### config.mk
export PLATFORM = asap7
export DESIGN_NAME = mem_bus_arbiter
export DESIGN_NICKNAME = d
export VERILOG_FILES = /design/src/rtl/mem_bus_arbiter.sv
export SDC_FILE = /design/constraint.sdc
export NUM_CORES = 1
export LEC_CHECK = 0
export ABC_AREA = 1
export BUFFER_PORTS_ARGS = -buffer_cell BUFx2_ASAP7_75t_R
export CAP_MARGIN = 20
export CORE_ASPECT_RATIO = 0.8
export CORE_MARGIN = 1
export CORE_UTILIZATION = 40
export CORNER = WC
export CTS_CLUSTER_SIZE = 30
export DETAILED_ROUTE_END_ITERATION = 8
export PLACE_DENSITY_LB_ADDON = 0.3
export SETUP_SLACK_MARGIN = 5.0
export SLEW_MARGIN = 20
export SYNTH_ARGS = -nofsm -noshare
export SYNTH_HDL_FRONTEND = slang
export SYNTH_SLANG_ARGS = --single-unit
### constraint.sdc
# times in ps, capacitances in fF
create_clock -name clk -period 560 [get_ports clk]
set_clock_uncertainty 10 [all_clocks]
set_input_delay 112 -clock clk [delete_from_list [all_inputs] [get_ports clk]]
set_output_delay 112 -clock clk [all_outputs]
set_load 2 [all_outputs]
### src/rtl/mem_bus_arbiter.sv
// -----------------------------------------------------------------------------
// mem_bus_arbiter
//
// Shares the single-port SoC memory between the core's MAR/MDR path (port C)
// and the UART/debug loader (port D). One transaction is in flight at a time:
// arbitrate in IDLE, hold the request on the memory bus in BUS until ack or
// timeout, then pulse the owner's done for one cycle in RESP.
//
// Parameters
//   AW       address width
//   DW       data width (byte enables are DW/8 wide)
//   TIMEOUT  max cycles m_req may stay high without m_ack; 0 = wait forever
//
// Ports
//   clk, rst                      rising-edge clock, async active-low reset
//   c_req/c_we/c_addr/c_wdata/c_be   core request (held until c_done)
//   c_done/c_rdata/c_err          core response; rdata/err valid with done
//   d_*                           loader request/response, same as port C
//   m_req/m_we/m_addr/m_wdata/m_be   memory bus request, held while m_req=1
//   m_rdata/m_ack                 memory read data, sampled on one-cycle ack
//   busy                          high while a transaction is in BUS or RESP
//   grant_id                      owner of current/last transaction (0=C,1=D)
// -----------------------------------------------------------------------------
module mem_bus_arbiter #(
    parameter int AW      = 32,
    parameter int DW      = 32,
    parameter int TIMEOUT = 255
) (
    input  logic            clk,
    input  logic            rst,

    input  logic            c_req,
    input  logic            c_we,
    input  logic [AW-1:0]   c_addr,
    input  logic [DW-1:0]   c_wdata,
    input  logic [DW/8-1:0] c_be,
    output logic            c_done,
    output logic [DW-1:0]   c_rdata,
    output logic            c_err,

    input  logic            d_req,
    input  logic            d_we,
    input  logic [AW-1:0]   d_addr,
    input  logic [DW-1:0]   d_wdata,
    input  logic [DW/8-1:0] d_be,
    output logic            d_done,
    output logic [DW-1:0]   d_rdata,
    output logic            d_err,

    output logic            m_req,
    output logic            m_we,
    output logic [AW-1:0]   m_addr,
    output logic [DW-1:0]   m_wdata,
    output logic [DW/8-1:0] m_be,
    input  logic [DW-1:0]   m_rdata,
    input  logic            m_ack,

    output logic            busy,
    output logic            grant_id
);

    // Counter only needs to reach TIMEOUT-1; keep at least one bit so the
    // declaration stays legal when the timeout is disabled.
    localparam int            CW       = (TIMEOUT > 0) ? $clog2(TIMEOUT + 1) : 1;
    localparam bit            TO_EN    = (TIMEOUT != 0);
    localparam logic [CW-1:0] CNT_LAST = CW'((TIMEOUT > 0) ? TIMEOUT - 1 : 0);

    typedef enum logic [1:0] {
        S_IDLE,
        S_BUS,
        S_RESP
    } state_t;

    state_t        state;
    logic          last_grant;   // 1 = D served last, so C wins the next tie
    logic [CW-1:0] to_cnt;

    logic          any_req;
    logic          pick_d;
    logic          to_hit;
    logic          finish;
    logic [DW-1:0] rsp_data;

    // Arbitration and completion decode
    always_comb begin
        any_req = c_req | d_req;

        // Round-robin only matters on a tie; a lone requester always wins.
        if (c_req && d_req) begin
            pick_d = ~last_grant;
        end else begin
            pick_d = d_req;
        end

        // Ack on the last allowed cycle still wins over the timeout.
        to_hit = TO_EN && !m_ack && (to_cnt == CNT_LAST);
        finish = m_ack || to_hit;

        // Writes and timeouts return zero data.
        rsp_data = (m_ack && !m_we) ? m_rdata : '0;
    end

    // Transaction sequencer with registered outputs
    always_ff @(posedge clk or negedge rst) begin
        if (!rst) begin
            state      <= S_IDLE;
            last_grant <= 1'b1;
            to_cnt     <= '0;
            m_req      <= 1'b0;
            m_we       <= 1'b0;
            m_addr     <= '0;
            m_wdata    <= '0;
            m_be       <= '0;
            busy       <= 1'b0;
            grant_id   <= 1'b0;
            c_done     <= 1'b0;
            c_rdata    <= '0;
            c_err      <= 1'b0;
            d_done     <= 1'b0;
            d_rdata    <= '0;
            d_err      <= 1'b0;
        end else begin
            // done is a single-cycle pulse
            c_done <= 1'b0;
            d_done <= 1'b0;

            case (state)
                S_IDLE: begin
                    if (any_req) begin
                        grant_id   <= pick_d;
                        last_grant <= pick_d;
                        if (pick_d) begin
                            m_we    <= d_we;
                            m_addr  <= d_addr;
                            m_wdata <= d_wdata;
                            m_be    <= d_be;
                        end else begin
                            m_we    <= c_we;
                            m_addr  <= c_addr;
                            m_wdata <= c_wdata;
                            m_be    <= c_be;
                        end
                        to_cnt <= '0;
                        m_req  <= 1'b1;
                        busy   <= 1'b1;
                        state  <= S_BUS;
                    end
                end

                S_BUS: begin
                    if (finish) begin
                        m_req <= 1'b0;
                        state <= S_RESP;
                        if (grant_id) begin
                            d_done  <= 1'b1;
                            d_rdata <= rsp_data;
                            d_err   <= ~m_ack;
                        end else begin
                            c_done  <= 1'b1;
                            c_rdata <= rsp_data;
                            c_err   <= ~m_ack;
                        end
                    end else if (TO_EN) begin
                        to_cnt <= to_cnt + CW'(1);
                    end
                end

                // Requests are not sampled here; a held req is re-arbitrated
                // in the following IDLE cycle.
                S_RESP: begin
                    busy  <= 1'b0;
                    state <= S_IDLE;
                end

                default: begin
                    state <= S_IDLE;
                end
            endcase
        end
    end

endmodule

### Word-level counts from Yosys, hierarchy flattened

Index checks and enable logic that the tools add are counted.

* add/subtract/negate cells: 1
* $mul: 0
* div/mod/pow operators: 0
* magnitude comparators: 0
* eq/ne operators: 6
* shift operators: 0
* muxes and demuxes: 22
* bitwise operators: 4
* reduce and logical (&&, ||, !) cells: 16

Operators with widths (number)
* $mux 32: 3
* $mux 8: 2
* $pmux 8 s2: 1
* $reduce_and 3->1: 4
* $mux 1: 10
* $add 8x1->8 const B: 1
* $eq 8x8->1 const B: 1
* $ne 2x2->1 const B: 3
* $reduce_and 2->1: 3
* $mux 2: 2
* $mux 4: 1
* $pmux 1 s2: 2
* $pmux 2 s2: 1
* $reduce_bool 2->1: 2
* $logic_and 1x1->1: 3
* $not 1->1: 3
* $eq 2x1->1 const B: 1
* $eq 2x2->1 const B: 1
* $logic_not 1->1: 2
* $logic_not 2->1: 1
* $logic_or 1x1->1: 1
* $or 1x1->1: 1

* bits in registers: 151
* latch bits: 0
* RAM bits: 0
* bits in read-only memories: 0
* output and inout bits: 140
* memories: 0

### Longest topological paths before layout

Gate-level depths: netlist of run 1.

* depth after elaboration: 5
* depth in mapped cells: 9
* depth with buffers taken out: 7

### Least setup slack after synthesis of run 1

OpenSTA, ideal clock, no wires.

* path kind: reg-to-reg
* start: register to_cnt[0]
* end: register c_rdata[0]
* library setup time: 39.2 ps
* arrival: 384.3 ps
* data required time: 510.8 ps
* path slack: 126.5 ps
* stages on the path, launching flop included: 10
* path buffers: 2
* clock period less this slack: 433.5 ps
* path through: DFFASRHQNx1 INVx1 NOR2x1 NAND2x1 OAI21x1 NAND2x1 BUFx3 BUFx3 OAI21x1 OAI21x1

* cells in the longest elaborated chain, start to end: 4

Ends and longest elaborated chain
* from (decl): line 76 `logic [CW-1:0] to_cnt;`
* from (signal assigned): line 164 `to_cnt <= to_cnt + CW'(1);`
* $eq 8x8->1: line 96 `to_hit = TO_EN && !m_ack && (to_cnt == CNT_LAST);`
* $logic_and 1x1->1: line 96
* $logic_or 1x1->1: line 97 `finish = m_ack || to_hit;`
* $reduce_and 3->1 (no source line)
* to (signal assigned): line 160 `c_rdata <= rsp_data;`
* to (decl): line 38 `output logic [DW-1:0] c_rdata,`

No other way between the ends.
A chain may end at the register's enable or synchronous reset.

### Worst setup path after layout of run 1

* start: register grant_id
* end: output grant_id

RTL lines
* from (decl): line 59 `output logic grant_id`
* from (signal assigned): line 130 `grant_id <= pick_d;`

No word-level cell between the ends.

==> flow_summary.json, run 1 <==
{
  "status": "completed",
  "grt_pass1_wl_um": 4620,
  "max_slew.worst_pin.slew_ps": 198,
  "max_freq_mhz": 1870,
  "slew_violations": 0,
  "setup_viol_count_final": 0,
  "ys_seq_area_share_pct": 48.4,
  "detailed_place_hpwl_um": 2200,
  "rows": 56,
  "grt_pass1_vias": 8918,
  "synth-main-ff-cell": "DFFASRHQNx1",
  "routed_wl_um": 2980,
  "nNetsFinal": 1461,
  "clock_latency_ps": 124,
  "htreeDepth": 4,
  "core_area_sq_um": 290,
  "gp_congestion": 0.550,
  "n_antenna_cell": 0,
  "yosys.area.top_type": "DFFASRHQNx1",
  "clockRootBuffer": "BUFx4",
  "slew_headroom_pct": 38.2,
  "top_usage_layer": "M2",
  "mostFrequentLayoutCells": "BUFx2 (323), INVx1 (182), DFFASRHQNx1 (151), TIEHIx1 (151), OAI21x1 (141)",
  "crit_type": "reg -> out",
  "gr-usage-m2_pct": 21.0,
  "ir_drop_uv": 2540,
  "hold_ws_ps": 10.3,
  "io-pin-count": 315,
  "rsz0062_at_grt": "false",
  "end_kind": "output pin",
  "crit_fanout": 14,
  "start_util_pct": 40.8,
  "yosys_warnings": 1,
  "synth_cell_type_count": 25,
  "async_flop_share_pct": 100,
  "instances_no_fill": 1411,
  "leakagePower_uw": 1.53,
  "grt_use_m4_pct": 3.85,
  "fin_crit_sh_pct": 95.7,
  "cts_setup_buffers": 0,
  "cts.sinks": 151,
  "power_density_nw_per_um2": 9120,
  "fin_crit_ps": 536,
  "r2r_setup_slack_ps": 68,
  "worstPathArrival_ps": 414,
  "dieWidth_um": 21.2,
  "drv_cap": 0,
  "critPathRequiredTime_ps": 438,
  "hold_viol": 0,
  "syn_inst": 834,
  "grt.total_usage_pct": 9.75,
  "vias": 9259,
  "post-route-drc-count": 0,
  "die_h_um": 17.4,
  "vias_per_cell": 6.56,
  "hold_class": "in -> async",
  "numPlacedInstances": 1378,
  "die_area_sq_um": 369,
  "cts_buffer_depth": 2,
  "drive_gt1_share_pct": 40.5,
  "avgSynthCellArea_sq_um": 0.142,
  "power_uw": 1400,
  "synth_top_area_share_pct": 48.4,
  "syn_to_final_growth_pct": 29.8,
  "wl_per_cell_um": 2.11,
  "dr.pass1.iters": 4,
  "portBuffers": 314,
  "final_common_cell": "BUFx2",
  "clk_pin_slew_ps": 24,
  "drt.antenna.violating_nets": 0,
  "setup_tns_ps": 0,
  "synthTopCellsByArea": "DFFASRHQNx1 (48%), OAI21x1 (14%), OA22x2 (8.5%)",
  "start_kind": "register",
  "ys_seq_elements": 151,
  "drt-initial-drc-count": 178,
  "grt_max_degree": 72,
  "synth.cell_area_sq_um": 118,
  "overflow": 0,
  "cts_tree": "built",
  "cts_buffers": 17,
  "gr-usage-m3_pct": 18.8
}
## stage by stage
step | utilization (%) | worst slack [ps] | instance area [sq um]
3_3_place_gp | 51.1 | 80.1 | 148
4_1_cts | 52.9 | 21.0 | 153
5_1_grt | 52.9 | 7.57 | 153
6_report | 52.9 | 24.1 | 153
2_1_floorplan | - | 127 | 125
3_5_place_dp | 51.1 | 75.0 | 148
## critical path: stages (launching register included)
cell,delay [ps]
DFFASRHQNx1,150
INVx3,79
BUFx2,55
## where the power goes
| group | internal (uW) | switching [uW] | leakage, uW |
|---|---|---|---|
| logic | 304 | 415 | 1.09 |
| registers | 415 | 39.3 | 0.343 |
| clock network | 119 | 107 | 0.0963 |
## routing by layer
metal / wire length, um / vias to the layer above / share of wire [%]
M5: 240 / 0 / 8.0
M1: - / 3423 / -
M7: 0 / - / 0
M3: 1380 / 652 / 46
M2: 1040 / 4935 / 35
M4: 315 / 249 / 11
M6: 0 / 0 / 0
## cell families after synthesis
family / synth area share (%)
AO/OA/AOI/OAI: 28.8
XOR/XNOR: 0.271
buffers and inverters: 11.5
flip-flops: 48.4
other: 0.0370
AND/OR/NAND/NOR: 10.9
## final timing paths
path / startpoint / endpoint / depth (start not counted)
setup / recovery: grant_id / grant_id / 2
hold / removal: rst / d_rdata[14] / 2
setup reg to reg: to_cnt[3] / d_rdata[5] / 7
hold reg to reg: c_err / c_err / 1
max in group asynchronous: rst / m_wdata[0] / 3
min in group clk: m_rdata[23] / c_rdata[23] / 4
## registers in the layout, indices dropped and copies added, names as in the netlist
name / cells
m_be: 4
d_rdata: 32
to_cnt: 8
m_addr: 32
busy: 1
last_grant: 1
grant_id: 1
state: 2
m_req: 1
d_done: 1
m_we: 1
m_wdata: 32
c_rdata: 32
c_done: 1
c_err: 1
d_err: 1
## repair_timing
| action | in CTS | in global routing |
|---|---|---|
| hold endpoints to repair | 21 | 0 |
| hold buffers | 1 | 0 |
| resized for setup | 0 | 0 |
## cell usage after synthesis (3+ instances only)
library cell / number
OR3x1: 34
BUFx3: 6
NOR2x1: 9
BUFx2: 43
DFFASRHQNx1: 151
AND2x2: 70
BUFx12f: 6
INVx1: 184
NOR2x2: 3
AOI21x1: 6
AO21x1: 77
INVx2: 5
AND3x1: 3
OAI21x1: 141
NAND2x1: 16
OA22x2: 69
## area by class of cell
| type | instances | area [sq um] |
|---|---|---|
| timing repair buffer | 338 | 25.5 |
| clock buffer | 20 | 3.79 |
| fill | 1588 | 136 |
| inverter | 190 | 8.49 |
| tap | 112 | 3.27 |
| clock inverter | 12 | 1.36 |
| sequential | 151 | 57.2 |
| tie | 151 | 6.60 |
| multi-input combinational | 437 | 47.3 |
Note: power is estimated with default switching activity, not from simulation.
==> run 2: changes to the inputs <==
Settings changed: BUFFER_PORTS_ARGS -buffer_cell BUFx2_ASAP7_75t_R to default, DONT_BUFFER_PORTS from default to 1, PLACE_DENSITY_LB_ADDON 0.3 to default.
==> flow_summary.json, run 2 (same netlist as run 1, synthesis figures left out) <==
{
  "vias_per_cell": 7.11,
  "slowest_stage": "DFFASRHQNx1",
  "drv_cap": 0,
  "wl_per_cell_um": 2.49,
  "routed_wl_um": 2760,
  "crit_fanout": 29,
  "rows": 56,
  "critPathMaxStageDelay_ps": 120,
  "rsz0062_at_grt": "false",
  "start_kind": "register",
  "mostFrequentLayoutCells": "INVx1 (181), DFFASRHQNx1 (151), TIEHIx1 (151)",
  "io-pin-count": 315,
  "gp_congestion": 0.540,
  "leakagePower_uw": 1.22,
  "worstSetupStartpoint": "grant_id",
  "drive_gt1_share_pct": 22.6,
  "highest_layer": "M5",
  "dieWidth_um": 21.2,
  "portBuffers": 0,
  "hold_class": "in -> reg",
  "ir_drop_uv": 2170,
  "crit_type": "reg -> out",
  "grt.total_usage_pct": 8.91,
  "dr_wl_m4_um": 316,
  "overflow": 0,
  "slew_headroom_pct": 26.2,
  "cts_buffers": 17,
  "worstPathArrival_ps": 392,
  "clockRootBuffer": "BUFx4",
  "post-route-drc-count": 0,
  "die_area_sq_um": 369,
  "n_antenna_cell": 0,
  "cts_buffer_depth": 2,
  "drt.antenna.violating_nets": 0,
  "grt_max_degree": 152,
  "power_uw": 1270,
  "hold_viol": 0,
  "worstReg2RegStart": "to_cnt[0]",
  "start_util_pct": 40.8,
  "cts.sinks": 151,
  "grt_pass1_vias": 7441,
  "dp_slack_ps": 74.2,
  "fin_crit_ps": 514,
  "final_common_cell": "INVx1",
  "clk_pin_slew_ps": 27,
  "fin_util_pct": 45.8,
  "max_slew.worst_pin.slew_ps": 236,
  "crit_chain": "INVx3 -> BUFx5",
  "clock_latency_ps": 124,
  "routed-wl-m3_um": 1230,
  "power_density_nw_per_um2": 9590,
  "drt-initial-drc-count": 184,
  "htreeDepth": 4,
  "syn_to_final_growth_pct": 12.2,
  "vias": 7880,
  "die_h_um": 17.4,
  "fin_ws_ps": 46.1,
  "setup_viol_count_final": 0,
  "dr.pass1.iters": 3,
  "wl_m2_um": 947,
  "end_kind": "output pin",
  "max_freq_mhz": 1950,
  "grt_pass1_wl_um": 4150,
  "status": "completed",
  "cts_tree": "built",
  "slew_violations": 0,
  "nNetsFinal": 1160,
  "core_area_sq_um": 290,
  "worst_hold_startpoint": "m_rdata[17]",
  "detailed_place_hpwl_um": 1960,
  "setup_tns_ps": 0,
  "critPathRequiredTime_ps": 438,
  "fin_crit_sh_pct": 91.8
}
==> run 2: final cells by class <==
cell class / count / area (sq um)
Clock buffer: 23 / 4.33
Clock inverter: 8 / 0.744
Fill cell: 1485 / 157
Inverter: 190 / 8.50
Multi-Input combinational cell: 437 / 47.3
Sequential cell: 151 / 57.2
Tap cell: 112 / 3.27
Tie cell: 151 / 6.60
Timing Repair Buffer: 37 / 4.69
==> run 2: worst max-delay path, delay by kind of cell (launching register included) <==
kind                   cells  cell delay, ps
buffers and inverters      2             140
flip-flops                 1             120
==> run 2: path summary, 6_finish.rpt <==
path                       cells past startpoint           to  slack, ps
setup reg to reg                               8   c_rdata[0]         62
setup / recovery                               2     grant_id         46
hold / removal                                 3  c_rdata[17]          9
max in group asynchronous                      4   last_grant        326
hold reg to reg                                1        d_err         74
min in group asynchronous                      3  d_rdata[17]         29
==> run 2: per-layer routing <==
layer | track usage [%] | up-vias
M7 | 0 | -
M6 | 0 | 0
M5 | 4.33 | 0
M4 | 4.89 | 245
M3 | 16.7 | 556
M2 | 18.4 | 4259
M1 | - | 2820
==> run 2: through the flow <==
step                      area [sq um]  hold slack (ps)  instances
after global placement             124             73.8       1053
after detailed placement           125             75.7       1055
after global routing               133           -0.795       1109
after floorplan                    125             59.2        984
final                              133             8.64       1109
after CTS                          130            0.274       1089
==> run 2: timing repair <==
action	CTS	global route
hold buffers	3	16
endpoints found under the hold margin	156	53
endpoints found under the setup margin	0	0
setup buffers	0	0
==> run 2: where the power goes <==
group          switching (uW)  internal (uW)  leakage [uW]
clock network            98.7            130         0.101
registers                38.6            415         0.343
logic                     383            205         0.778
==> run 3: changes to the inputs <==
Settings changed: REMOVE_ABC_BUFFERS from default to 1.
==> flow_summary.json, run 3 (same netlist as run 1, synthesis figures left out) <==
{
  "n_fill_cell": 1531,
  "max_freq_mhz": 2040,
  "instances_no_fill": 1111,
  "r2r_end": "c_rdata[1]",
  "setup_viol_count_final": 0,
  "worstReg2RegStart": "to_cnt[3]",
  "hold_viol": 0,
  "cts_buffers": 17,
  "detailed_place_hpwl_um": 2050,
  "top_usage_layer": "M2",
  "vias_per_cell": 7.22,
  "fin_area_sq_um": 132,
  "placed_cell_area_sq_um": 125,
  "gr-usage-m2_pct": 19.2,
  "fin_crit_sh_pct": 87.7,
  "end_kind": "output pin",
  "grt.total_usage_pct": 9.17,
  "slowest_stage": "DFFASRHQNx1",
  "cts.sinks": 151,
  "multi_input_area_sq_um": 47.3,
  "nNetsFinal": 1162,
  "critPathMaxStageDelay_ps": 124,
  "worstPathArrival_ps": 369,
  "rows": 56,
  "crit_end": "grant_id",
  "start_kind": "register",
  "grt_use_m4_pct": 4.94,
  "dieWidth_um": 21.2,
  "numPlacedInstances": 1064,
  "power_density_nw_per_um2": 9560,
  "r2r_setup_slack_ps": 84,
  "worstSetupStartpoint": "grant_id",
  "critPathRequiredTime_ps": 438,
  "gr-usage-m3_pct": 16.7,
  "final_common_cell": "INVx1",
  "routed_wl_um": 2860,
  "grt_pass1_wl_um": 4250,
  "status": "completed",
  "overflow": 0,
  "hold_class": "in -> reg",
  "vias": 8018,
  "drv_cap": 0,
  "register_area_sq_um": 57.2,
  "drive_gt1_share_pct": 22.6,
  "mostFrequentLayoutCells": "INVx1 (182), DFFASRHQNx1 (151), TIEHIx1 (151)",
  "cts_tree": "built",
  "syn_to_final_growth_pct": 11.6,
  "slew_headroom_pct": 20.9,
  "grt_max_degree": 152,
  "core_area_sq_um": 290,
  "rsz0062_at_grt": "false",
  "gp_congestion": 0.551,
  "die_h_um": 17.4,
  "cts_setup_buffers": 0,
  "start_util_pct": 40.8,
  "n_antenna_cell": 0,
  "post_cts_hold_buffer_count": 7,
  "hold_ws_ps": 7.73,
  "post-route-drc-count": 0,
  "drt.antenna.violating_nets": 0,
  "drt-initial-drc-count": 165,
  "power_uw": 1260,
  "ir_drop_uv": 4110,
  "crit_fanout": 35,
  "io-pin-count": 315,
  "clock_latency_ps": 123,
  "portBuffers": 0,
  "htreeDepth": 4,
  "crit_chain": "INVx3 -> BUFx5",
  "crit_type": "reg -> out",
  "die_area_sq_um": 369,
  "setup_tns_ps": 0,
  "clk_pin_slew_ps": 23,
  "slew_violations": 0,
  "dr.pass1.iters": 4,
  "clockRootBuffer": "BUFx4",
  "leakagePower_uw": 1.20,
  "fin_crit_ps": 491,
  "worstRegToRegCells": 7,
  "cts_buffer_depth": 2,
  "wl_per_cell_um": 2.58,
  "grt_pass1_vias": 7457,
  "max_slew.worst_pin.slew_ps": 253
}
## run 3: changes by cell type in the layout (fill, tap and decap cells not counted), sizes merged
cell / before / now
INV: 198 / 200
## run 3: metal layers
metal	wire, um	up-vias
M7	0	-
M6	0	0
M5	281	2
M4	328	271
M3	1260	572
M2	994	4349
M1	-	2824
## run 3: metrics by stage
step / setup slack, ps / util, %
global route: 52.7 / 45.5
CTS: 61.3 / 45.0
detailed placement: 85.8 / 43.2
global placement: 87.9 / 43.2
finish: 69.1 / 45.5
floorplan: -344 / -
## run 3: critical path, delay by kind of cell, from the launching register on
| kind | cells | cell delay, ps |
|---|---|---|
| flops | 1 | 124 |
| buf+inv | 2 | 106 |
## run 3: worst min path at each step
stage	slack, ps	start	endpoint	cells past startpoint
detailed placement	76	d_err	d_err	1
finish	8	m_rdata[16]	c_rdata[16]	3
global route	0.2	m_rdata[18]	d_rdata[18]	3
CTS	0.02	m_rdata[24]	c_rdata[24]	3
global placement	74	d_err	d_err	1
floorplan	59	rst	last_grant	0
## run 3: final cells by class
type / count / share of cell area [%]
clock buffer: 21 / 2.87
clock inverter: 10 / 0.674
inverter: 190 / 6.43
multi-input combinational: 437 / 35.8
sequential: 151 / 43.4
tap: 112 / 2.48
tie: 151 / 5.01
timing repair buffer: 39 / 3.32
## run 3: where the power goes
group          total, uW  switching [uW]  internal (uW)
Combinational        594             387            206
Sequential           452            36.6            415
Clock                215            99.8            116
Total               1260             524            737
